Note: the PDK is modified. The flow below ran on ASAP7 with modified .lib files, in which the cells' delays, pin capacitances and power were randomly rescaled. The results are therefore not those of the original ASAP7. The other PDK files (.lef, .gds, wire RC) are unchanged.

--- src/rtl/alu_arbiter_if.sv ---
// Request, shared-ALU and response signals between two requesters, the arbiter and the ALU.
// slave: the arbiter's view. master: the environment's view (requesters plus ALU).
interface alu_arbiter_if #(
  parameter int unsigned NUMBITS = 16
) ();
  logic               req0_valid;
  logic               req0_ready;
  logic [2:0]         req0_opcode;
  logic [NUMBITS-1:0] req0_a;
  logic [NUMBITS-1:0] req0_b;

  logic               req1_valid;
  logic               req1_ready;
  logic [2:0]         req1_opcode;
  logic [NUMBITS-1:0] req1_a;
  logic [NUMBITS-1:0] req1_b;

  logic [2:0]         alu_opcode;
  logic [NUMBITS-1:0] alu_a;
  logic [NUMBITS-1:0] alu_b;
  logic [NUMBITS-1:0] alu_result;
  logic               alu_carryout;
  logic               alu_overflow;
  logic               alu_zero;

  logic               rsp0_valid;
  logic               rsp1_valid;
  logic [NUMBITS-1:0] rsp_result;
  logic               rsp_carryout;
  logic               rsp_overflow;
  logic               rsp_zero;

  modport slave (
    input  req0_valid, req0_opcode, req0_a, req0_b,
    input  req1_valid, req1_opcode, req1_a, req1_b,
    input  alu_result, alu_carryout, alu_overflow, alu_zero,
    output req0_ready, req1_ready,
    output alu_opcode, alu_a, alu_b,
    output rsp0_valid, rsp1_valid, rsp_result, rsp_carryout, rsp_overflow, rsp_zero
  );

  modport master (
    output req0_valid, req0_opcode, req0_a, req0_b,
    output req1_valid, req1_opcode, req1_a, req1_b,
    output alu_result, alu_carryout, alu_overflow, alu_zero,
    input  req0_ready, req1_ready,
    input  alu_opcode, alu_a, alu_b,
    input  rsp0_valid, rsp1_valid, rsp_result, rsp_carryout, rsp_overflow, rsp_zero
  );
endinterface

--- src/rtl/alu_arbiter.sv ---
// Two-requester round-robin arbiter sharing one registered ALU; one operation in flight,
// IDLE -> ISSUE -> WAIT -> RESP, response pulse three cycles after accept.
module alu_arbiter #(
  parameter int unsigned NUMBITS = 16
) (
  input  logic         clk,
  input  logic         reset,
  alu_arbiter_if.slave bus,
  output logic         busy,
  output logic [15:0]  done_count
);

  typedef enum logic [1:0] {StIdle, StIssue, StWait, StResp} state_e;

  state_e             state_q;
  logic               last_grant_q;
  logic               owner_q;
  logic               busy_q;
  logic               rsp0_valid_q;
  logic               rsp1_valid_q;
  logic [2:0]         alu_opcode_q;
  logic [NUMBITS-1:0] alu_a_q;
  logic [NUMBITS-1:0] alu_b_q;
  logic [NUMBITS-1:0] rsp_result_q;
  logic               rsp_carryout_q;
  logic               rsp_overflow_q;
  logic               rsp_zero_q;
  logic [15:0]        done_count_q;

  logic grant0;
  logic grant1;
  logic accept;
  logic winner;

  // Ready is gated by reset so nothing is granted while the block is held in reset.
  always_comb begin
    grant0 = 1'b0;
    grant1 = 1'b0;
    if (reset && (state_q == StIdle)) begin
      if (bus.req0_valid && bus.req1_valid) begin
        grant0 = last_grant_q;
        grant1 = ~last_grant_q;
      end else begin
        grant0 = bus.req0_valid;
        grant1 = bus.req1_valid;
      end
    end
  end

  assign accept = grant0 | grant1;
  assign winner = grant1;

  always_ff @(posedge clk or negedge reset) begin
    if (!reset) begin
      state_q        <= StIdle;
      last_grant_q   <= 1'b1;
      owner_q        <= 1'b0;
      busy_q         <= 1'b0;
      rsp0_valid_q   <= 1'b0;
      rsp1_valid_q   <= 1'b0;
      alu_opcode_q   <= 3'd0;
      alu_a_q        <= '0;
      alu_b_q        <= '0;
      rsp_result_q   <= '0;
      rsp_carryout_q <= 1'b0;
      rsp_overflow_q <= 1'b0;
      rsp_zero_q     <= 1'b0;
      done_count_q   <= 16'd0;
    end else begin
      case (state_q)
        StIdle: begin
          if (accept) begin
            state_q      <= StIssue;
            busy_q       <= 1'b1;
            last_grant_q <= winner;
            owner_q      <= winner;
            alu_opcode_q <= winner ? bus.req1_opcode : bus.req0_opcode;
            alu_a_q      <= winner ? bus.req1_a : bus.req0_a;
            alu_b_q      <= winner ? bus.req1_b : bus.req0_b;
          end
        end
        StIssue: begin
          state_q <= StWait;
        end
        StWait: begin
          // ALU output now reflects the operands sampled at the end of ISSUE.
          state_q        <= StResp;
          rsp_result_q   <= bus.alu_result;
          rsp_carryout_q <= bus.alu_carryout;
          rsp_overflow_q <= bus.alu_overflow;
          rsp_zero_q     <= bus.alu_zero;
          rsp0_valid_q   <= ~owner_q;
          rsp1_valid_q   <= owner_q;
          // Counted on entry so the count already includes the response shown in RESP.
          done_count_q   <= done_count_q + 16'd1;
        end
        StResp: begin
          state_q      <= StIdle;
          busy_q       <= 1'b0;
          rsp0_valid_q <= 1'b0;
          rsp1_valid_q <= 1'b0;
        end
        default: begin
          state_q <= StIdle;
        end
      endcase
    end
  end

  assign bus.req0_ready   = grant0;
  assign bus.req1_ready   = grant1;
  assign bus.alu_opcode   = alu_opcode_q;
  assign bus.alu_a        = alu_a_q;
  assign bus.alu_b        = alu_b_q;
  assign bus.rsp0_valid   = rsp0_valid_q;
  assign bus.rsp1_valid   = rsp1_valid_q;
  assign bus.rsp_result   = rsp_result_q;
  assign bus.rsp_carryout = rsp_carryout_q;
  assign bus.rsp_overflow = rsp_overflow_q;
  assign bus.rsp_zero     = rsp_zero_q;
  assign busy             = busy_q;
  assign done_count       = done_count_q;

endmodule
--- src/flat_wrapper.sv ---
// flat-port wrapper written by rule: the top's interface ports become plain ports
module alu_arbiter_flat 
#(
  parameter int unsigned NUMBITS = 16
)
  (clk, reset, busy, done_count, bus_req0_valid, bus_req0_opcode, bus_req0_a, bus_req0_b, bus_req1_valid, bus_req1_opcode, bus_req1_a, bus_req1_b, bus_alu_result, bus_alu_carryout, bus_alu_overflow, bus_alu_zero, bus_req0_ready, bus_req1_ready, bus_alu_opcode, bus_alu_a, bus_alu_b, bus_rsp0_valid, bus_rsp1_valid, bus_rsp_result, bus_rsp_carryout, bus_rsp_overflow, bus_rsp_zero);
  alu_arbiter_if #(.NUMBITS(NUMBITS)) bus_i ();
  input  logic clk;
  input  logic reset;
  output logic busy;
  output logic [15:0] done_count;
  input wire logic [$bits(bus_i.req0_valid)-1:0] bus_req0_valid;
  input wire logic [$bits(bus_i.req0_opcode)-1:0] bus_req0_opcode;
  input wire logic [$bits(bus_i.req0_a)-1:0] bus_req0_a;
  input wire logic [$bits(bus_i.req0_b)-1:0] bus_req0_b;
  input wire logic [$bits(bus_i.req1_valid)-1:0] bus_req1_valid;
  input wire logic [$bits(bus_i.req1_opcode)-1:0] bus_req1_opcode;
  input wire logic [$bits(bus_i.req1_a)-1:0] bus_req1_a;
  input wire logic [$bits(bus_i.req1_b)-1:0] bus_req1_b;
  input wire logic [$bits(bus_i.alu_result)-1:0] bus_alu_result;
  input wire logic [$bits(bus_i.alu_carryout)-1:0] bus_alu_carryout;
  input wire logic [$bits(bus_i.alu_overflow)-1:0] bus_alu_overflow;
  input wire logic [$bits(bus_i.alu_zero)-1:0] bus_alu_zero;
  output wire logic [$bits(bus_i.req0_ready)-1:0] bus_req0_ready;
  output wire logic [$bits(bus_i.req1_ready)-1:0] bus_req1_ready;
  output wire logic [$bits(bus_i.alu_opcode)-1:0] bus_alu_opcode;
  output wire logic [$bits(bus_i.alu_a)-1:0] bus_alu_a;
  output wire logic [$bits(bus_i.alu_b)-1:0] bus_alu_b;
  output wire logic [$bits(bus_i.rsp0_valid)-1:0] bus_rsp0_valid;
  output wire logic [$bits(bus_i.rsp1_valid)-1:0] bus_rsp1_valid;
  output wire logic [$bits(bus_i.rsp_result)-1:0] bus_rsp_result;
  output wire logic [$bits(bus_i.rsp_carryout)-1:0] bus_rsp_carryout;
  output wire logic [$bits(bus_i.rsp_overflow)-1:0] bus_rsp_overflow;
  output wire logic [$bits(bus_i.rsp_zero)-1:0] bus_rsp_zero;
  assign bus_i.req0_valid = bus_req0_valid;
  assign bus_i.req0_opcode = bus_req0_opcode;
  assign bus_i.req0_a = bus_req0_a;
  assign bus_i.req0_b = bus_req0_b;
  assign bus_i.req1_valid = bus_req1_valid;
  assign bus_i.req1_opcode = bus_req1_opcode;
  assign bus_i.req1_a = bus_req1_a;
  assign bus_i.req1_b = bus_req1_b;
  assign bus_i.alu_result = bus_alu_result;
  assign bus_i.alu_carryout = bus_alu_carryout;
  assign bus_i.alu_overflow = bus_alu_overflow;
  assign bus_i.alu_zero = bus_alu_zero;
  assign bus_req0_ready = bus_i.req0_ready;
  assign bus_req1_ready = bus_i.req1_ready;
  assign bus_alu_opcode = bus_i.alu_opcode;
  assign bus_alu_a = bus_i.alu_a;
  assign bus_alu_b = bus_i.alu_b;
  assign bus_rsp0_valid = bus_i.rsp0_valid;
  assign bus_rsp1_valid = bus_i.rsp1_valid;
  assign bus_rsp_result = bus_i.rsp_result;
  assign bus_rsp_carryout = bus_i.rsp_carryout;
  assign bus_rsp_overflow = bus_i.rsp_overflow;
  assign bus_rsp_zero = bus_i.rsp_zero;
  alu_arbiter #(.NUMBITS(NUMBITS)) u_core (.clk(clk), .reset(reset), .bus(bus_i), .busy(busy), .done_count(done_count));
endmodule
--- config.mk ---
export PLATFORM = asap7
export DESIGN_NAME = alu_arbiter_flat
export DESIGN_NICKNAME = d
export VERILOG_FILES = /design/src/rtl/alu_arbiter_if.sv /design/src/rtl/alu_arbiter.sv /design/src/flat_wrapper.sv
export SDC_FILE = /design/constraint.sdc
export NUM_CORES = 1
export LEC_CHECK = 0
export BUFFER_PORTS_ARGS = -buffer_cell BUFx4_ASAP7_75t_R
export CORE_ASPECT_RATIO = 0.9
export CORE_MARGIN = 1
export CORE_UTILIZATION = 46
export CORNER = WC
export DETAILED_ROUTE_END_ITERATION = 7
export GPL_ROUTABILITY_DRIVEN = 0
export GPL_TIMING_DRIVEN = 0
export HOLD_SLACK_MARGIN = 6.0
export PLACE_DENSITY = 0.76
export SLEW_MARGIN = 5
export SYNTH_ARGS = -nofsm -noshare
export SYNTH_HDL_FRONTEND = slang
export SYNTH_SLANG_ARGS = --single-unit
export TNS_END_PERCENT = 20
export WC_NLDM_LIB_FILES = /design/modified/asap7sc7p5t_AO_RVT_SS_nldm_211120.lib /design/modified/asap7sc7p5t_INVBUF_RVT_SS_nldm_220122.lib /design/modified/asap7sc7p5t_OA_RVT_SS_nldm_211120.lib /design/modified/asap7sc7p5t_SIMPLE_RVT_SS_nldm_211120.lib /design/modified/asap7sc7p5t_SEQ_RVT_SS_nldm_220123.lib
--- constraint.sdc ---
# times in ps, capacitances in fF
create_clock -name clk -period 480 [get_ports clk]
set_clock_uncertainty 10 [all_clocks]
set_input_delay 72 -clock clk [delete_from_list [all_inputs] [get_ports clk]]
set_output_delay 72 -clock clk [all_outputs]
set_load 0.5 [all_outputs]
--- asap7_excerpts/config.mk ---
# Some lines of asap7/config.mk
# A value set with ?= is a default, which the design's own settings replace.
export DONT_USE_CELLS          = *x1p*_ASAP7* *xp*_ASAP7*
export DONT_USE_CELLS          += SDF* ICG*
export MIN_ROUTING_LAYER       ?= M2
export MIN_CLK_ROUTING_LAYER   ?= M4
export MAX_ROUTING_LAYER       ?= M7
--- asap7_excerpts/tech.lef ---
# Some lines of asap7/lef/asap7_tech_1x_201209.lef
LAYER M2
  TYPE ROUTING ;
  DIRECTION HORIZONTAL ;
  WIDTH 0.018 ;
  PITCH 0.045 0.036 ;
END M2
LAYER M3
  TYPE ROUTING ;
  DIRECTION VERTICAL ;
  PITCH 0.036 ;
  WIDTH 0.018 ;
END M3
LAYER M4
  TYPE ROUTING ;
  DIRECTION HORIZONTAL ;
  PITCH 0.048 ;
  WIDTH 0.024 ;
END M4
LAYER M5
  TYPE ROUTING ;
  DIRECTION VERTICAL ;
  PITCH 0.048 ;
  WIDTH 0.024 ;
END M5
LAYER M6
  TYPE ROUTING ;
  DIRECTION HORIZONTAL ;
  PITCH 0.064 ;
  WIDTH 0.032 ;
END M6
LAYER M7
  TYPE ROUTING ;
  DIRECTION VERTICAL ;
  PITCH 0.064 ;
  WIDTH 0.032 ;
  TYPE ROUTING ;
  DIRECTION VERTICAL ;
END M7
# Some lines of asap7/lef/asap7sc7p5t_28_R_1x_220121a.lef
SITE asap7sc7p5t
  CLASS CORE ;
  SIZE 0.054 BY 0.270 ;
END asap7sc7p5t
--- asap7_excerpts/setRC.tcl ---
# Some lines of asap7/setRC.tcl
# kohm/um and fF/um, for estimates until the routed wires are extracted.
set_layer_rc -layer M2 -resistance 4.62311E-02 -capacitance 1.84542E-01
set_layer_rc -layer M3 -resistance 3.63251E-02 -capacitance 1.53955E-01
set_layer_rc -layer M4 -resistance 2.03083E-02 -capacitance 1.89434E-01
set_layer_rc -layer M5 -resistance 1.93005E-02 -capacitance 1.71593E-01
set_layer_rc -layer M6 -resistance 1.18619E-02 -capacitance 1.76146E-01
set_layer_rc -layer M7 -resistance 1.25311E-02 -capacitance 1.47030E-01
set_wire_rc -signal -resistance 3.23151E-02 -capacitance 1.73323E-01
set_wire_rc -clock -resistance 5.13971E-02 -capacitance 1.44549E-01
--- asap7_excerpts/modified/cells.lib ---
/* modified .lib (not the original values) */
/* An excerpt, not the whole library; the values are the modified ones that the flow read. Cells:
   for some kinds of gate, the type with the most instances after synthesis of run 1. Some cells of
   the worst setup path after synthesis of run 1 are included. Delay tables are given for some arcs
   of that path, cut to the rows and columns near its slews and loads. Where several tables fit an
   arc's edges, the slowest sets its delay; tables that set no delay on this path are left out.
   Further tables are examples, with their first few index points only. All files have the units and
   conditions of the first. Everything else is left out. */
/* /design/modified/asap7sc7p5t_AO_RVT_SS_nldm_211120.lib (modified) */
library (asap7sc7p5t_AO_RVT_SS_nldm_211120) {
  delay_model : table_lookup;
  capacitive_load_unit (1,ff);
  leakage_power_unit : "1pW";
  time_unit : "1ps";
  voltage_unit : "1V";
  nom_voltage : 0.63;
  lu_table_template (delay_template_7x7_x1) {
    variable_1 : input_net_transition;
    variable_2 : total_output_net_capacitance;
  }
  power_lut_template (power_template_7x7_x1) {
    variable_1 : input_transition_time;
    variable_2 : total_output_net_capacitance;
  }
  cell (AO211x2_ASAP7_75t_R) {
    area : 0.23328;
    pin (Y) {
      direction : output;
      function : "(A1 * A2) + (B) + (C)";
      timing () {
        related_pin : "C";
        timing_sense : positive_unate;
        timing_type : combinational;
        when : "(A1 * !A2 * !B)";
        cell_rise (delay_template_7x7_x1) {
          index_1 ("10, 20, 40, 80");
          index_2 ("2.88, 5.76");
          values ( \
            "43.2723, 54.7531", \
            "47.3962, 58.9882", \
            "55.6616, 67.1291", \
            "69.8325, 81.5191" \
          );
        }
      }
    }
    pin (A1) {
      direction : input;
      capacitance : 0.96164;
    }
    pin (A2) {
      direction : input;
      capacitance : 0.905135;
    }
    pin (B) {
      direction : input;
      capacitance : 0.875522;
    }
    pin (C) {
      direction : input;
      capacitance : 0.920811;
    }
  }
  cell (AOI22x1_ASAP7_75t_R) {
    area : 0.1458;
    leakage_power () {
      value : 832.673;
    }
    pin (Y) {
      direction : output;
      function : "(!A1 * !B1) + (!A1 * !B2) + (!A2 * !B1) + (!A2 * !B2)";
      timing () {
        related_pin : "B1";
        timing_sense : negative_unate;
        timing_type : combinational;
        when : "(!A1 * A2 * B2)";
        cell_rise (delay_template_7x7_x1) {
          index_1 ("10, 20");
          index_2 ("0.72, 1.44");
          values ( \
            "22.4583, 27.7738", \
            "25.4621, 30.808" \
          );
        }
      }
      internal_power () {
        related_pin : "B2";
        when : "(!A1 * !A2 * B1)";
        rise_power (power_template_7x7_x1) {
          index_1 ("5, 10, 20");
          index_2 ("0.72, 1.44, 2.88");
          values ( \
            "0.224535, 0.226005, 0.227219", \
            "0.221426, 0.223381, 0.225723", \
            "0.217564, 0.219723, 0.222614" \
          );
        }
      }
    }
    pin (A1) {
      direction : input;
      capacitance : 1.12593;
    }
    pin (A2) {
      direction : input;
      capacitance : 1.27918;
    }
    pin (B1) {
      direction : input;
      capacitance : 1.02729;
    }
    pin (B2) {
      direction : input;
      capacitance : 1.18372;
    }
  }
}
/* /design/modified/asap7sc7p5t_INVBUF_RVT_SS_nldm_220122.lib (modified) */
library (asap7sc7p5t_INVBUF_RVT_SS_nldm_211120) {
  lu_table_template (delay_template_7x7_x1) {
    variable_1 : input_net_transition;
    variable_2 : total_output_net_capacitance;
  }
  power_lut_template (power_template_7x7_x1) {
    variable_1 : input_transition_time;
    variable_2 : total_output_net_capacitance;
  }
  cell (BUFx12f_ASAP7_75t_R) {
    area : 0.26244;
    leakage_power () {
      value : 4865.62;
    }
    pin (Y) {
      direction : output;
      function : "A";
      timing () {
        related_pin : "A";
        timing_sense : positive_unate;
        timing_type : combinational;
        cell_rise (delay_template_7x7_x1) {
          index_1 ("20, 40, 80");
          index_2 ("5.76, 11.52, 23.04, 46.08");
          values ( \
            "38.1001, 43.735, 53.7578, 72.5001", \
            "47.448, 53.135, 63.0948, 81.9901", \
            "60.6427, 66.4991, 76.7497, 95.7223" \
          );
        }
      }
    }
    pin (A) {
      direction : input;
      capacitance : 2.30634;
    }
  }
  cell (BUFx6f_ASAP7_75t_R) {
    area : 0.1458;
    pin (Y) {
      direction : output;
      function : "A";
      timing () {
        related_pin : "A";
        timing_sense : positive_unate;
        timing_type : combinational;
        cell_fall (delay_template_7x7_x1) {
          index_1 ("20, 40, 80, 160");
          index_2 ("5.76, 11.52");
          values ( \
            "46.3572, 54.4869", \
            "56.2985, 64.3856", \
            "71.2574, 79.827", \
            "91.0572, 100.223" \
          );
        }
      }
    }
    pin (A) {
      direction : input;
      capacitance : 1.18639;
    }
  }
  cell (INVx1_ASAP7_75t_R) {
    area : 0.04374;
    leakage_power () {
      value : 502.082;
    }
    pin (Y) {
      direction : output;
      function : "!A";
      timing () {
        related_pin : "A";
        timing_sense : negative_unate;
        timing_type : combinational;
        cell_rise (delay_template_7x7_x1) {
          index_1 ("5, 10, 20");
          index_2 ("0.72, 1.44");
          values ( \
            "10.1348, 14.9158", \
            "11.9396, 16.7536", \
            "15.5142, 20.4294" \
          );
        }
      }
      internal_power () {
        related_pin : "A";
        rise_power (power_template_7x7_x1) {
          index_1 ("5, 10");
          index_2 ("0.72, 1.44, 2.88");
          values ( \
            "0.0968372, 0.0983321, 0.0993948", \
            "0.094069, 0.0961998, 0.0974525" \
          );
        }
      }
    }
    pin (A) {
      direction : input;
      capacitance : 0.54404;
    }
  }
}
/* /design/modified/asap7sc7p5t_OA_RVT_SS_nldm_211120.lib (modified) */
library (asap7sc7p5t_OA_RVT_SS_nldm_211120) {
  lu_table_template (delay_template_7x7_x1) {
    variable_1 : input_net_transition;
    variable_2 : total_output_net_capacitance;
  }
  cell (OAI21x1_ASAP7_75t_R) {
    area : 0.11664;
    leakage_power () {
      value : 1336.45;
    }
    pin (Y) {
      direction : output;
      function : "(!A1 * !A2) + (!B)";
      timing () {
        related_pin : "A1";
        timing_sense : negative_unate;
        timing_type : combinational;
        cell_rise (delay_template_7x7_x1) {
          index_1 ("5, 10");
          index_2 ("0.72, 1.44, 2.88");
          values ( \
            "17.2278, 22.5587, 33.0567", \
            "18.8361, 24.1417, 34.7152" \
          );
        }
      }
    }
    pin (A1) {
      direction : input;
      capacitance : 1.08993;
    }
    pin (A2) {
      direction : input;
      capacitance : 0.926829;
    }
    pin (B) {
      direction : input;
      capacitance : 1.23761;
    }
  }
}
/* /design/modified/asap7sc7p5t_SIMPLE_RVT_SS_nldm_211120.lib (modified) */
library (asap7sc7p5t_SIMPLE_RVT_SS_nldm_211120) {
  lu_table_template (delay_template_7x7_x1) {
    variable_1 : input_net_transition;
    variable_2 : total_output_net_capacitance;
  }
  cell (AND3x1_ASAP7_75t_R) {
    area : 0.08748;
    leakage_power () {
      value : 1070.54;
    }
    pin (Y) {
      direction : output;
      function : "(A * B * C)";
      timing () {
        related_pin : "A";
        timing_sense : positive_unate;
        timing_type : combinational;
        cell_rise (delay_template_7x7_x1) {
          index_1 ("5, 10, 20");
          index_2 ("0.72, 1.44, 2.88");
          values ( \
            "47.5736, 56.2279, 71.2419", \
            "49.3694, 57.9727, 73.0296", \
            "53.4857, 62.1143, 77.1606" \
          );
        }
      }
    }
    pin (A) {
      direction : input;
      capacitance : 0.691322;
    }
    pin (B) {
      direction : input;
      capacitance : 0.644028;
    }
    pin (C) {
      direction : input;
      capacitance : 0.643032;
    }
  }
  cell (NAND2x1_ASAP7_75t_R) {
    area : 0.08748;
    leakage_power () {
      value : 642.537;
    }
    pin (Y) {
      direction : output;
      function : "(!A) + (!B)";
      timing () {
        related_pin : "B";
        timing_sense : negative_unate;
        timing_type : combinational;
        cell_fall (delay_template_7x7_x1) {
          index_1 ("20, 40");
          index_2 ("0.72, 1.44, 2.88");
          values ( \
            "12.2871, 15.5891, 21.3054", \
            "15.86, 20.3944, 27.5326" \
          );
        }
      }
    }
    pin (A) {
      direction : input;
      capacitance : 0.989642;
    }
    pin (B) {
      direction : input;
      capacitance : 0.989155;
    }
  }
  cell (NAND3x2_ASAP7_75t_R) {
    area : 0.2916;
    pin (Y) {
      direction : output;
      function : "(!A) + (!B) + (!C)";
      timing () {
        related_pin : "B";
        timing_sense : negative_unate;
        timing_type : combinational;
        cell_rise (delay_template_7x7_x1) {
          index_1 ("10, 20, 40, 80");
          index_2 ("1.44, 2.88, 5.76");
          values ( \
            "17.8543, 22.2667, 30.877", \
            "20.8184, 25.2916, 33.9741", \
            "27.2782, 31.8821, 40.3199", \
            "36.7038, 43.0639, 53.6506" \
          );
        }
      }
    }
    pin (A) {
      direction : input;
      capacitance : 2.63995;
    }
    pin (B) {
      direction : input;
      capacitance : 2.57792;
    }
    pin (C) {
      direction : input;
      capacitance : 2.36071;
    }
  }
  cell (NOR2x1_ASAP7_75t_R) {
    area : 0.08748;
    leakage_power () {
      value : 716.841;
    }
    pin (Y) {
      direction : output;
      function : "(!A * !B)";
      timing () {
        related_pin : "A";
        timing_sense : negative_unate;
        timing_type : combinational;
        cell_rise (delay_template_7x7_x1) {
          index_1 ("5, 10, 20");
          index_2 ("0.72, 1.44");
          values ( \
            "14.9208, 19.8964", \
            "16.6672, 21.6797", \
            "19.6904, 24.7403" \
          );
        }
      }
    }
    pin (A) {
      direction : input;
      capacitance : 0.874391;
    }
    pin (B) {
      direction : input;
      capacitance : 0.888758;
    }
  }
  cell (OR4x1_ASAP7_75t_R) {
    area : 0.10206;
    leakage_power () {
      value : 733.394;
    }
    pin (Y) {
      direction : output;
      function : "(A) + (B) + (C) + (D)";
      timing () {
        related_pin : "A";
        timing_sense : positive_unate;
        timing_type : combinational;
        cell_rise (delay_template_7x7_x1) {
          index_1 ("5, 10");
          index_2 ("0.72, 1.44, 2.88");
          values ( \
            "16.6266, 20.8354, 28.8986", \
            "18.2428, 22.4525, 30.5596" \
          );
        }
      }
    }
    pin (A) {
      direction : input;
      capacitance : 0.498589;
    }
    pin (B) {
      direction : input;
      capacitance : 0.458892;
    }
    pin (C) {
      direction : input;
      capacitance : 0.455268;
    }
    pin (D) {
      direction : input;
      capacitance : 0.472451;
    }
  }
  cell (TIEHIx1_ASAP7_75t_R) {
    area : 0.04374;
    leakage_power () {
      value : 0.575545;
    }
    pin (H) {
      direction : output;
      function : "1";
    }
  }
  cell (XNOR2x2_ASAP7_75t_R) {
    area : 0.16038;
    leakage_power () {
      value : 2033.58;
    }
    pin (Y) {
      direction : output;
      function : "(A * B) + (!A * !B)";
      timing () {
        related_pin : "A";
        timing_sense : positive_unate;
        timing_type : combinational;
        when : "B";
        cell_rise (delay_template_7x7_x1) {
          index_1 ("5, 10, 20");
          index_2 ("1.44, 2.88");
          values ( \
            "26.4252, 31.302", \
            "27.5219, 32.4004", \
            "29.6833, 34.5529" \
          );
        }
      }
    }
    pin (A) {
      direction : input;
      capacitance : 0.929257;
    }
    pin (B) {
      direction : input;
      capacitance : 0.884555;
    }
  }
}
/* /design/modified/asap7sc7p5t_SEQ_RVT_SS_nldm_220123.lib (modified) */
library (asap7sc7p5t_SEQ_RVT_SS_nldm_220123) {
  lu_table_template (delay_template_7x7) {
    variable_1 : input_net_transition;
    variable_2 : total_output_net_capacitance;
  }
  power_lut_template (passive_power_template_7x1) {
    variable_1 : input_transition_time;
  }
  cell (DFFASRHQNx1_ASAP7_75t_R) {
    area : 0.37908;
    leakage_power () {
      value : 1441.58;
    }
    pin (QN) {
      direction : output;
      function : "IQN";
      timing () {
        related_pin : "CLK";
        timing_sense : non_unate;
        timing_type : rising_edge;
        cell_fall (delay_template_7x7) {
          index_1 ("5, 10, 20");
          index_2 ("0.72, 1.44, 2.88");
          values ( \
            "119.714, 133.651, 154.802", \
            "122.444, 136.412, 157.567", \
            "127.96, 141.892, 163.055" \
          );
        }
      }
    }
    pin (CLK) {
      direction : input;
      capacitance : 0.520778;
      internal_power () {
        when : "(!D * !RESETN * !SETN * !QN)";
        rise_power (passive_power_template_7x1) {
          index_1 ("5, 10");
          values ( \
            "0.210145, 0.208589" \
          );
        }
      }
    }
    pin (D) {
      direction : input;
      capacitance : 0.633373;
    }
    pin (RESETN) {
      direction : input;
      capacitance : 0.84483;
    }
    pin (SETN) {
      direction : input;
      capacitance : 1.23169;
    }
    ff (IQN,IQNN) {
      clear : "!SETN";
      clocked_on : "CLK";
      next_state : "!D";
      preset : "!RESETN";
    }
  }
}
# results with the modified .lib
# Word-level counts from Yosys, hierarchy flattened
# Cells that the tools add are included.
op_classes:
  n_reduce_logical: 7
  eq_ne: 4
  shift: 0
  mul: 0
  mux: 13
  n_lt_le_gt_ge: 0
  add_sub_neg: 1
  div: 0
  n_bitwise: 3
ops:
  columns: ["operator", "n"]
  rows:
  - ["$mux 16", 2]
  - ["$add 16x1->16 const B", 1]
  - ["$pmux 2 s4", 1]
  - ["$pmux 1 s2", 3]
  - ["$mux 1", 5]
  - ["$eq 2x2->1 const B", 2]
  - ["$reduce_and 2->1", 2]
  - ["$reduce_bool 2->1", 2]
  - ["$mux 3", 1]
  - ["$eq 2x1->1 const B", 1]
  - ["$logic_and 1x1->1", 2]
  - ["$logic_not 2->1", 1]
  - ["$mux 2", 1]
  - ["$ne 2x1->1 const B", 1]
  - ["$not 1->1", 2]
  - ["$or 1x1->1", 1]
word_totals:
  reg_bits: 77
  n_memories: 0
  ramBits: 0
  rom_bits: 0
  latch_bits: 0
  in_bits: 93

# Longest topological paths before layout
# Gate-level depths: netlist of run 1.
logic_depth:
  ltp_word: 6
  mapped_depth: 7
  depth_no_buf: 5

# Worst setup path before layout of run 1
# No wires, ideal clock.
synth_timing:
  path_type: "register to register"
  from: "register u_core.state_q[0]"
  to: "register u_core.alu_a_q[15], in the netlist u_core.bus.alu_a[15]"
  arrival_time_ps: 420.6
  stages_incl_launch_ff: 8
  path_slack_ps: -13.8
  path_buffers: 3
  t_required_ps: 406.8
  cell_sequence: "DFFASRHQNx1 -> BUFx6f -> NAND3x2 -> AO211x2 -> BUFx12f -> BUFx12f -> NAND2x1 -> AOI22x1"
synth_between:
  elab_chain_cells: 5
  elab_cells_between_ends: 7
synth_lines:
  columns: ["item", "line_no", "source"]
  rows:
  - ["start, declared", "alu_arbiter.sv:15", "state_e state_q;"]
  - ["start signal, assigned", "alu_arbiter.sv:55", "state_q <= StIdle;"]
  - ["start signal, assigned", "alu_arbiter.sv:73", "state_q <= StIssue;"]
  - ["start signal, assigned", "alu_arbiter.sv:83", "state_q <= StWait;"]
  - ["$logic_not 2->1 *", "alu_arbiter.sv:39, alu_arbiter.sv:70", null]
  - ["$logic_and 1x1->1", "alu_arbiter.sv:39", "if (reset && (state_q == StIdle)) begin"]
  - ["$mux 1", "alu_arbiter.sv:39", null]
  - ["$or 1x1->1", "alu_arbiter.sv:50", "assign accept = grant0 | grant1;"]
  - ["$reduce_and 2->1 (no source line)", null, null]
  - ["end signal, assigned", "alu_arbiter.sv:78", "alu_a_q <= winner ? bus.req1_a : bus.req0_a;"]
  - ["end, declared", "alu_arbiter.sv:22", "logic [NUMBITS-1:0] alu_a_q;"]
# Mark *: on every way between the ends. The rest lies on a longest branch, timed or not.
# A chain may end at the register's enable or synchronous reset.

# Worst setup path after layout of run 1
layout_timing:
  from: "register u_core.state_q[0]"
  to: "output port bus_req1_ready"
layout_between:
  elab_chain_cells: 3
layout_lines:
  columns: ["item", "line_no", "source"]
  rows:
  - ["$logic_not 2->1", "alu_arbiter.sv:39", null]
  - ["$logic_and 1x1->1", "alu_arbiter.sv:39", null]
  - ["$mux 1", "alu_arbiter.sv:39", null]
  - ["end, declared", "flat_wrapper.sv:25", "output wire logic [$bits(bus_i.req1_ready)-1:0] bus_req1_ready;"]
# No other way between the ends.

# Use of the excerpt's cells after synthesis of run 1
synth_cell_usage:
  columns: ["cell", "n", "area_um2"]
  rows:
  - ["DFFASRHQNx1", 77, 29.189]
  - ["INVx1", 76, 3.324]
  - ["NAND2x1", 37, 3.237]
  - ["AOI22x1", 36, 5.249]
  - ["AND3x1", 22, 1.925]
  - ["XNOR2x2", 15, 2.406]
  - ["BUFx12f", 9, 2.362]
  - ["OR4x1", 7, 0.714]
  - ["BUFx6f", 6, 0.875]
  - ["OAI21x1", 4, 0.467]
  - ["NAND3x2", 1, 0.292]
  - ["AO211x2", 1, 0.233]
  - ["NOR2x1", 1, 0.087]
  - ["TIEHIx1", 1, 0.044]
  - ["types not in the excerpt (12)", 82, 8.281]
  - ["total", 375, 58.684]

# Worst setup path after synthesis of run 1, arc by arc
# No wires, ideal clock.
synth_launch:
  path_type: "register to register"
  launch_clk_at_ps: 0.0
synth_path_arcs:
  columns: ["cell", "pins", "edges", "input_transition_ps", "fanout", "load_cap_fF", "cell_delay_ps"]
  rows:
  - ["DFFASRHQNx1", "CLK->QN", "rise->fall", 0.0, 1, 1.19, 126.0]
  - ["BUFx6f", "A->Y", "fall->fall", 61.7, 8, 7.48, 66.9]
  - ["NAND3x2", "B->Y", "fall->rise", 31.1, 2, 1.52, 24.6]
  - ["AO211x2", "C->Y", "rise->rise", 27.1, 2, 4.35, 56.2]
  - ["BUFx12f", "A->Y", "rise->rise", 46.7, 10, 13.84, 57.4]
  - ["BUFx12f", "A->Y", "rise->rise", 35.7, 10, 10.39, 50.0]
  - ["NAND2x1", "B->Y", "rise->fall", 29.1, 1, 1.02, 15.5]
  - ["AOI22x1", "B1->Y", "fall->rise", 17.0, 1, 0.63, 23.9]
synth_path_end:
  arrival_time_ps: 420.6
  t_required_ps: 406.8
  path_slack_ps: -13.8

# results with the modified .lib
==> metrics.yaml, run 1 <==
synthesis:
  synth_cell_types: 26
  yosysSeqAreaShare_pct: 49.74
  avgSynthCellArea_um2: 0.1565
  synth_top_area_share_pct: 49.74
  synth-seq-cells: 77
  synth_area_um2: 58.68
  yosysMostFrequentCell: "DFFASRHQNx1"
  yosys.area.top_type: "DFFASRHQNx1"
  ys.flop_type: "DFFASRHQNx1"
  ys_warn_count: 1
  synth_commonest_cells: "DFFASRHQNx1 (77), INVx1 (76), NAND2x1 (37)"
  async_flop_share_pct: 100.0
  synthCells: 375
  synthTopCellsByArea: "DFFASRHQNx1 (50%), AOI22x1 (8.9%), AOI21x1 (7.2%), INVx1 (5.7%), NAND2x1 (5.5%)"
worst_setup_path:
  critPathKind: "flip-flop to output pin"
  r2r_slack_ps: -113
  r2r-start: "u_core.state_q[0]"
  reg2reg_depth: 8
  required_ps: 398
  r2r-end: "u_core.bus.alu_a[11]"
  crit_fanout: 4
  endpoint_kind: "output pin"
  startpoint_type: "flip-flop"
  cp.arrival_ps: 527
timing:
  rsz0062_at_grt: "true"
  worst_pin_slew_ps: 242.6
  maxSlewHeadroom_pct: 24.18
  fmax_mhz: 1642
  setup_viol: 85
  hold_viol_final: 0
  fin_tns_setup_ps: -4320
  timing.final.crit_share_pct: 126.9
  period_minus_slack_ps: 609.0
  maxSlewViolCount: 0
  setup_ws_ps: -129.0
detailed_routing:
  route.detailed.drc: 0
  wl_m4_um: 161
  ant_nets: 0
  wl_per_cell_um: 1.883
  dr.pass1.iters: 4
  routed_via_density: 6.031
  wl_m2_um: 529
  drt-total-wl_mm: 1.678
  vias: 5374
  drt_first_iter_violations: 82
  m3_length_um: 881
die:
  die_y_um: 12.72
  core.rowCount: 39
  core-area_um2: 124.5
  start_util_pct: 47.13
  fp.dieW_um: 13.91
  ios: 168
  die_area_um2: 176.8
pwr:
  clock_power_share_pct: 11.5
  p_per_area_nw_per_um2: 7671
  vdd_drop_max_uv: 2667
  pwr-share-comb_pct: 52.5
  seqPwrFrac_pct: 36.1
  power.switching_mw: 0.2915
  p_int_mw: 0.4693
  leakagePower_nw: 530.4
  swShare_pct: 38.29
layout:
  fin_nets: 901
  layout-drive-gt1-share_pct: 51.17
  multi_input_comb_area_um2: 21.88
  stdcell_area_um2: 99.25
  n_antenna_cell: 0
  fillCellCount: 513
  layout.area.seq_um2: 29.19
  area_growth_pct: 69.12
clock_network:
  cts_max_level: 3
  clockBufferDepth: 2
  cts_tree: "done"
  cts_buffers: 9
  clkTransAtPathRegs_ps: 59
  insertion_delay_ps: 146
  clock_sinks: 77
  cts_root_buf: "BUFx4"
global_route:
  grt_pass1_wl_mm: 2.605
  grt_overflow: 0
  grt_max_degree: 32
  grt_pass1_vias: 5394
  grt_usage_pct: 11.52
status:
  outcome: "finished, violations left"
  violations: "setup timing"
placed_design:
  port_buffers: 167
  dpl.hpwl_mm: 1.092
  dpl_cell_area_um2: 82.01
flow_run:
  maxCapViolCount: 0
worst_hold_path:
  hp-class: "primary input to asynchronous set/reset pin"
==> critical path, cell delays in order (launching register included) <==
cell and delay, ps:
DFFASRHQNx1 156, BUFx6f 63, NAND3x2 21, AO211x2 50
INVx4 17, BUFx12f 38, BUFx6f 35
==> power by group through the flow <==
stage | Sequential (mW) | Combinational [mW] | Clock [mW]
4_1_cts | 0.273 | 0.381 | 0.0887
5_1_grt | 0.278 | 0.420 | 0.0927
2_1_floorplan | 0.272 | 0.209 | 0
6_report | 0.274 | 0.399 | 0.0874
3_3_place_gp | 0.276 | 0.338 | 0
3_5_place_dp | 0.278 | 0.344 | 0
==> registers in the layout, summed over array words and instances (netlist names) <==
name and flops:
u_core.bus.alu_a 16, u_core.bus.alu_b 16, u_core.bus.alu_opcode 3, u_core.bus.rsp0_valid 1
u_core.bus.rsp1_valid 1, u_core.bus.rsp_carryout 1, u_core.bus.rsp_overflow 1, u_core.bus.rsp_result 16
u_core.bus.rsp_zero 1, u_core.busy 1, u_core.done_count 16, u_core.last_grant_q 1
u_core.owner_q 1, u_core.state_q 2
==> cell families (layout without fill, tap and decap cells) <==
group           Yosys count  in the layout  synth area share [%]
buf+inv                 104            466                 12.92
compound gates           99             99                 20.65
simple gates             78             78                 12.25
flops                    77             77                 49.74
xor+xnor                 16             16                 4.373
other cells               1             77               0.07453
==> layer usage <==
| metal | part of all wire, % | track usage, % | vias to the layer above |
|---|---|---|---|
| M3 | 53 | 25.39 | 385 |
| M5 | 6.3 | 3.772 | 0 |
| M2 | 32 | 23.05 | 2862 |
| M1 | - | - | 1998 |
| M4 | 9.6 | 4.029 | 129 |
| M6 | 0 | 0 | 0 |
| M7 | 0 | 0 | - |
==> metrics by stage <==
step                std cells  total power, mW  hold slack (ps)  setup WS (ps)  utilization, %
finish                    891           0.7614            14.21         -129.0           79.70
floorplan                 451           0.4808           -1.835         -13.77               -
global route              891           0.7910            9.701         -151.1           79.70
global placement          696           0.6146            110.6         -213.5           65.31
CTS                       873           0.7429           -38.28         -134.3           77.75
detailed placement        698           0.6217            65.10         -101.3           65.86
==> cell usage in the layout (no fill, tap or decap), types with 26 or more instances in the layout <==
cell type / n
DFFASRHQNx1: 77
TIEHIx1: 77
INVx1: 72
NAND2x1: 37
BUFx6f: 26
AOI21x1: 36
BUFx4f: 47
BUFx2: 172
AOI22x1: 36
BUFx4: 118
==> area by class of cell <==
class	instances	share of cell area, %
multi-input cells	193	22.05
flip-flops and latches	77	29.41
repair buffers	347	32.79
plain buffers	24	4.951
clock buffers	11	1.072
inverters	79	3.643
well taps	78	2.292
tie cells	77	3.394
clock inverters	5	0.3967
==> how the worst max path moves through the flow <==
stage                            startpoint                   end  slack (ps)  depth (start not counted)
after global routing      u_core.state_q[1]        bus_req1_ready        -151                          6
after CTS                 u_core.state_q[0]        bus_req1_ready        -134                          6
after global placement                reset        bus_req1_ready        -213                          6
after floorplan           u_core.state_q[0]  u_core.bus.alu_a[15]         -14                          7
after detailed placement              reset        bus_req1_ready        -101                          7
final                     u_core.state_q[0]        bus_req1_ready        -129                          6
==> timing repair <==
action | 4_1_cts | 5_1_grt
endpoints found under the setup margin | 86 | 131
endpoints found under the hold margin | 131 | 8
hold buffers | 147 | 16
pin swaps | 3 | 0
setup buffers | 11 | 0
gates cloned | 2 | 2
Note: power is estimated with default switching activity, not from simulation.
==> run 2: changes to the inputs <==
--- a/config.mk
+++ b/config.mk
@@ -15,6 +15,7 @@
 export GPL_TIMING_DRIVEN = 0
 export HOLD_SLACK_MARGIN = 6.0
 export PLACE_DENSITY = 0.76
+export RECOVER_POWER = 100
 export SLEW_MARGIN = 5
 export SYNTH_ARGS = -nofsm -noshare
 export SYNTH_HDL_FRONTEND = slang
==> constraint.sdc (replaced) <==
# times in ps, capacitances in fF
create_clock -name clk -period 480 [get_ports clk]
set_clock_uncertainty 10 [all_clocks]
set_input_delay 72 -clock clk [delete_from_list [all_inputs] [get_ports clk]]
set_output_delay 72 -clock clk [all_outputs]
set_load 2 [all_outputs]
# results with the modified .lib
==> run 2 against run 1 <==
Clock power is essentially flat. Count of clock-buffer cells in the layout is the same. Highest routed layer is now M7. Critical endpoint unchanged. Critical path type unchanged. Core utilization grew 0.82 points. The run ends with slew limit, setup timing unresolved. Cell count is the same. Sequential cell count is the same. Non-clock buffer count is the same. Worst hold slack gained 7.6 ps.
==> metrics.yaml, run 2 (synthesis gave the netlist of run 1 again) <==
timing:
  fmax_mhz: 1637  # -0.29%
  worst_pin_slew_ps: 345.5  # +102.9 ps
  hold_viol_final: 0  # unchanged
  maxSlewHeadroom_pct: -7.967  # -32 points
  maxSlewViolCount: 32  # +32
  timing.final.crit_share_pct: 127.3  # +0.38 points
  setup_viol: 91  # +7.1%
  period_minus_slack_ps: 610.8  # +1.801 ps
  fin_tns_setup_ps: -4432  # -112.8 ps
  setup_ws_ps: -130.8  # -1.801 ps
  rsz0062_at_grt: "true"
detailed_routing:
  drt-total-wl_mm: 1.718  # +2.4%
  wl_per_cell_um: 1.928  # +2.4%
  dr.pass1.iters: 4  # unchanged
  vias: 5391  # +0.32%
  drt_first_iter_violations: 88  # +7.3%
  routed_via_density: 6.051  # +0.32%
  route.detailed.drc: 0  # unchanged
  ant_nets: 0  # unchanged
die:
  ios: 168  # unchanged
  die_area_um2: 176.8  # unchanged
  start_util_pct: 47.13  # unchanged
  core-area_um2: 124.5  # unchanged
  core.rowCount: 39  # unchanged
  fp.dieW_um: 13.91  # unchanged
  die_y_um: 12.72  # unchanged
worst_setup_path:
  cp_slowest_stage_delay_ps: 156  # about the same
  path_buf_inv: 4  # unchanged
  slowest_stage: "DFFASRHQNx1"
  cp.arrival_ps: 529  # +2 ps
  endpoint_kind: "output pin"
  crit_top_cell: "BUFx6f"
  cp_cell_sequence: "BUFx6f -> NAND3x2 -> AO211x2 -> INVx4 -> BUFx12f -> BUFx6f"
  crit_family: "flip-flops"
  critPathKind: "flip-flop to output pin"
  required_ps: 398  # about the same
  startpoint_type: "flip-flop"
  crit_fanout: 4  # unchanged
global_route:
  grt_pass1_vias: 5369  # -0.46%
  grt_max_degree: 32  # unchanged
  grt_overflow: 0  # unchanged
  grt_usage_pct: 11.67  # +0.16 points
  grt_pass1_wl_mm: 2.625  # +0.77%
clock_network:
  clockBufferDepth: 2  # unchanged
  insertion_delay_ps: 146  # about the same
  cts_max_level: 3  # unchanged
  clkTransAtPathRegs_ps: 60  # about the same
  cts_tree: "done"
  cts_root_buf: "BUFx4"
  cts_buffers: 9  # unchanged
  clock_sinks: 77  # unchanged
placed_design:
  dpl.hpwl_mm: 1.092  # unchanged
  port_buffers: 167  # unchanged
  dpl_cell_area_um2: 82.01  # unchanged
pwr:
  vdd_drop_max_uv: 3135  # +18%
  leakagePower_nw: 544.7  # +2.7%
  p_per_area_nw_per_um2: 8192  # +6.8%
layout:
  final_util_pct: 80.52  # +0.82 points
  area_growth_pct: 70.86
  stdcell_area_um2: 100.3  # +1.0%
  n_antenna_cell: 0  # unchanged
  fin_nets: 901  # unchanged
  final_common_cell: "BUFx2"
  layout_common_cells: "BUFx2 (174), BUFx4 (111), DFFASRHQNx1 (77), TIEHIx1 (77), INVx1 (71)"
  layout-drive-gt1-share_pct: 51.29  # +0.12 points
status:
  outcome: "finished, violations left"
  violations: "slew limit, setup timing"
flow_run:
  maxCapViolCount: 0  # unchanged
worst_hold_path:
  hp-class: "primary input to flip-flop"
run 2: cell count changes in the layout (fill, tap and decap cells not counted), moves of 2 or more:
cell / change
BUFx6f: +36
BUFx2: +2
BUFx4: -7
BUFx4f: -30
run 2: final timing paths:
| path | start | cells after the start | slack, ps | endpoint |
|---|---|---|---|---|
| worst max-delay path | u_core.state_q[0] | 6 | -131 | bus_req1_ready |
| worst min-delay path | bus_req0_valid | 4 | 22 | u_core.owner_q |
| worst max register to register | u_core.state_q[0] | 8 | -118 | u_core.bus.alu_a[9] |
| worst min register to register | u_core.bus.rsp1_valid | 1 | 112 | u_core.bus.rsp1_valid |
| max in group asynchronous | reset | 4 | 273 | u_core.done_count[3] |
| min in group asynchronous | reset | 3 | 25 | u_core.bus.alu_b[1] |
run 2: where the power goes:
part,total (mW),switching [mW],internal (mW)
logic,0.459,0.232,0.226
clock network,0.0876,0.0585,0.0290
registers,0.275,0.0418,0.233
total,0.821,0.332,0.488
run 2: cell type report:
| cell class | instances | area [um^2] |
|---|---|---|
| Timing Repair Buffer | 347 | 33.55 |
| Sequential cell | 77 | 29.19 |
| Fill cell | 512 | 24.26 |
| Multi-Input combinational cell | 193 | 21.88 |
| Buffer | 24 | 4.913 |
| Inverter | 79 | 3.630 |
| Tie cell | 77 | 3.368 |
| Tap cell | 78 | 2.274 |
| Clock buffer | 11 | 1.064 |
| Clock inverter | 5 | 0.3937 |
run 2: routing by layer:
layer  vias up  wire length (um)  global-route usage [%]
M7           -                 5                  0.3239
M3         389               903                   24.99
M2        2887               538                   23.60
M5           2                99                   4.288
M1        1999                 -                       -
M6           2                 0                       0
M4         112               171                   4.141
run 2: worst reg2reg max path, delay by kind of cell (launching register included):
family / cells / stage delay [ps]
AND/OR/NAND/NOR: 1 / 16
AO/OA/AOI/OAI: 3 / 110
flip-flops: 1 / 147
buffers and inverters: 4 / 265
run 2: per-stage QoR:
stage          hold slack, ps  instances  total power [mW]  setup slack (ps)
3_3_place_gp            110.6        696            0.6508            -217.7
6_report                21.81        891            0.8214            -130.8
3_5_place_dp            65.10        698            0.6579            -105.5
4_1_cts                -38.28        873            0.7866            -136.9
2_1_floorplan          -1.835        451            0.5167            -13.77
5_1_grt                 14.05        891            0.8497            -150.7
run 2: timing repair:
action,4_1_cts,5_1_grt
hold buffers,147,16
setup endpoints to repair,115,138
gates cloned,2,2
setup buffers,11,0
hold endpoints to repair,131,8
pin swaps,3,0
==> run 3: changes to the inputs <==
--- a/config.mk
+++ b/config.mk
@@ -5,14 +5,13 @@
 export SDC_FILE = /design/constraint.sdc
 export NUM_CORES = 1
 export LEC_CHECK = 0
-export BUFFER_PORTS_ARGS = -buffer_cell BUFx4_ASAP7_75t_R
+export BUFFER_PORTS_ARGS = -buffer_cell BUFx2_ASAP7_75t_R
 export CORE_ASPECT_RATIO = 0.9
 export CORE_MARGIN = 1
 export CORE_UTILIZATION = 46
 export CORNER = WC
 export DETAILED_ROUTE_END_ITERATION = 7
 export GPL_ROUTABILITY_DRIVEN = 0
-export GPL_TIMING_DRIVEN = 0
 export HOLD_SLACK_MARGIN = 6.0
 export PLACE_DENSITY = 0.76
 export RECOVER_POWER = 100
# results with the modified .lib
==> run 3 against run 2 <==
The run still ends with slew limit, setup timing unresolved. Clock power fell by 2.9%. Cell count rose by 3.1%. Setup slack got worse by 1.8 ps. Routed wire length fell by 2.7%. Sequential cell count did not move. Design area fell by 5.3%. Power fell by 4.6%. Critical path type unchanged. Critical endpoint unchanged. Largest cell class unchanged.
==> metrics.yaml, run 3 (synthesis gave the netlist of run 1 again) <==
layout:
  instances_no_fill: 919  # +3.1%
  n_antenna_cell: 0  # unchanged
  fillCellCount: 534  # +4.3%
  final_common_cell: "BUFx2"
  stdcell_area_um2: 94.93  # -5.3%
  area_growth_pct: 61.77
  final_util_pct: 76.23  # -4.3 points
  fin_nets: 931  # +3.3%
  layout-drive-gt1-share_pct: 52.79  # +1.5 points
  multi_input_comb_area_um2: 22.15  # +1.2%
  layout.area.seq_um2: 29.19  # unchanged
  layout_common_cells: "BUFx2 (303), DFFASRHQNx1 (77), TIEHIx1 (77)"
clock_network:
  cts_tree: "done"
  cts_buffers: 9  # unchanged
  clock_sinks: 77  # unchanged
  cts_root_buf: "BUFx4"
  clkTransAtPathRegs_ps: 58  # about the same
  insertion_delay_ps: 144  # -2 ps
  cts_max_level: 3  # unchanged
  clockBufferDepth: 2  # unchanged
status:
  violations: "slew limit, setup timing"
  outcome: "finished, violations left"
detailed_routing:
  wl_m2_um: 509  # -5.4%
  wl_m4_um: 166  # -2.9%
  m3_length_um: 890  # -1.4%
  vias: 5527  # +2.5%
  drt_first_iter_violations: 94  # +6.8%
  highest_layer: "M5"
  route.detailed.drc: 0  # unchanged
  dr.pass1.iters: 6  # +2
  routed_via_density: 6.014  # -0.60%
  wl_per_cell_um: 1.818  # -5.7%
  drt-total-wl_mm: 1.671  # -2.7%
  ant_nets: 0  # unchanged
pwr:
  p_per_area_nw_per_um2: 8251  # +0.73%
  p_int_mw: 0.4550  # -6.8%
  seqPwrFrac_pct: 34.9  # +1.4 points
  vdd_drop_max_uv: 2809  # -10%
  swShare_pct: 41.85  # +1.4 points
  leakagePower_nw: 468.6  # -14%
  power.switching_mw: 0.3278  # -1.4%
  pwr-share-comb_pct: 54.3  # -1.5 points
  clock_power_share_pct: 10.9  # +0.2 points
timing:
  period_minus_slack_ps: 612.6  # +1.761 ps
  setup_viol: 88  # -3.3%
  fin_tns_setup_ps: -3194  # +1239 ps
  worst_pin_slew_ps: 520.0  # +174.5 ps
  rsz0062_at_grt: "true"
  maxSlewHeadroom_pct: -62.51  # -55 points
  maxSlewViolCount: 79  # +150%
  hold_viol_final: 0  # unchanged
  setup_ws_ps: -132.6  # -1.761 ps
  fmax_mhz: 1632  # -0.29%
  timing.final.crit_share_pct: 127.6  # +0.37 points
worst_setup_path:
  cp.arrival_ps: 531  # +2 ps
  endpoint_kind: "output pin"
  required_ps: 398  # about the same
  path_buf_inv: 3  # -1
  cp-startpoint: "u_core.state_q[1]"
  r2r-start: "u_core.state_q[1]"
  crit_family: "flip-flops"
  startpoint_type: "flip-flop"
  critPathKind: "flip-flop to output pin"
  cp_cell_sequence: "BUFx3 -> NAND3x2 -> AO211x2 -> INVx4 -> BUFx3"
  path_depth: 5  # -1
  cp_slowest_stage_delay_ps: 163  # +7 ps
  crit_top_cell: "BUFx3"
  slowest_stage: "DFFASRHQNx1"
  crit_fanout: 8  # +4
  reg2reg_depth: 7  # -1
placed_design:
  dpl_cell_area_um2: 76.63  # -6.6%
  dp_cells: 708  # +1.4%
  port_buffers: 167  # unchanged
  dpl_worst_slack_ps: -38.72  # +66.79 ps
  dpl.hpwl_mm: 1.031  # -5.6%
global_route:
  grt_pass1_vias: 5407  # +0.71%
  grt_usage_pct: 11.02  # -0.66 points
  grt_overflow: 0  # unchanged
  grt_pass1_wl_mm: 2.518  # -4.1%
  grt_max_degree: 47  # +47%
die:
  start_util_pct: 47.13  # unchanged
  core.rowCount: 39  # unchanged
  ios: 168  # unchanged
  fp.dieW_um: 13.91  # unchanged
  core-area_um2: 124.5  # unchanged
  die_y_um: 12.72  # unchanged
  die_area_um2: 176.8  # unchanged
worst_hold_path:
  min-delay-start: "bus_alu_overflow"
  hp-class: "primary input to flip-flop"
  min_path_cells: 4  # unchanged
flow_run:
  maxCapViolCount: 0  # unchanged
-- run 3: cell count changes in the layout (fill, tap and decap cells not counted), sizes merged --
cell,before,now
BUF,382,408
OR3,7,8
AO21,21,22
-- run 3: stage by stage --
stage               total power, mW  hold WS (ps)
finish                       0.7833         15.33
global route                 0.8134         6.028
CTS                          0.7365        -48.21
detailed placement           0.6219         112.4
global placement             0.6158         111.1
floorplan                    0.5167        -1.835
-- run 3: routing by layer --
metal | vias up | GRT usage (%)
M3 | 436 | 24.09
M4 | 131 | 3.536
M2 | 2900 | 21.23
M7 | - | 0
M5 | 0 | 5.155
M1 | 2060 | -
M6 | 0 | 0
-- run 3: path summary, 6_finish.rpt --
check	end	slack, ps
hold reg to reg	u_core.bus.alu_b[7]	113
max in group asynchronous	u_core.last_grant_q	97
hold / removal	u_core.bus.rsp_overflow	15
min in group asynchronous	u_core.bus.alu_b[8]	48
setup reg to reg	u_core.bus.alu_opcode[2]	-65
setup / recovery	bus_req1_ready	-133
-- run 3: what timing repair did --
| item | CTS | global route |
|---|---|---|
| setup buffers | 9 | 18 |
| gates resized for setup | 35 | 78 |
| endpoints found under the setup margin | 87 | 132 |
| hold buffers | 148 | 21 |
| endpoints found under the hold margin | 130 | 16 |
| pin swaps | 2 | 14 |
| gates cloned | 2 | 3 |
-- run 3: worst min-delay path: cells and delay by family --
| family | cells | cell delay, ps |
|---|---|---|
| compound gates | 1 | 34 |
| simple gates | 1 | 37 |
| buf+inv | 2 | 74 |
-- run 3: final cells by class --
class | count | share of cell area [%]
Inverter | 79 | 3.932
Tap cell | 78 | 2.396
Clock inverter | 5 | 0.4454
Timing Repair Buffer | 399 | 34.63
Sequential cell | 77 | 30.75
Clock buffer | 9 | 0.9676
Multi-Input combinational cell | 195 | 23.33
Tie cell | 77 | 3.548
-- run 3: power groups by stage --
| stage | Combinational (mW) | Clock, mW | Sequential (mW) |
|---|---|---|---|
| 4_1_cts | 0.378 | 0.0856 | 0.272 |
| 6_report | 0.425 | 0.0851 | 0.273 |
| 2_1_floorplan | 0.245 | 0 | 0.272 |
| 3_5_place_dp | 0.344 | 0 | 0.278 |
| 3_3_place_gp | 0.340 | 0 | 0.276 |
| 5_1_grt | 0.446 | 0.0909 | 0.277 |
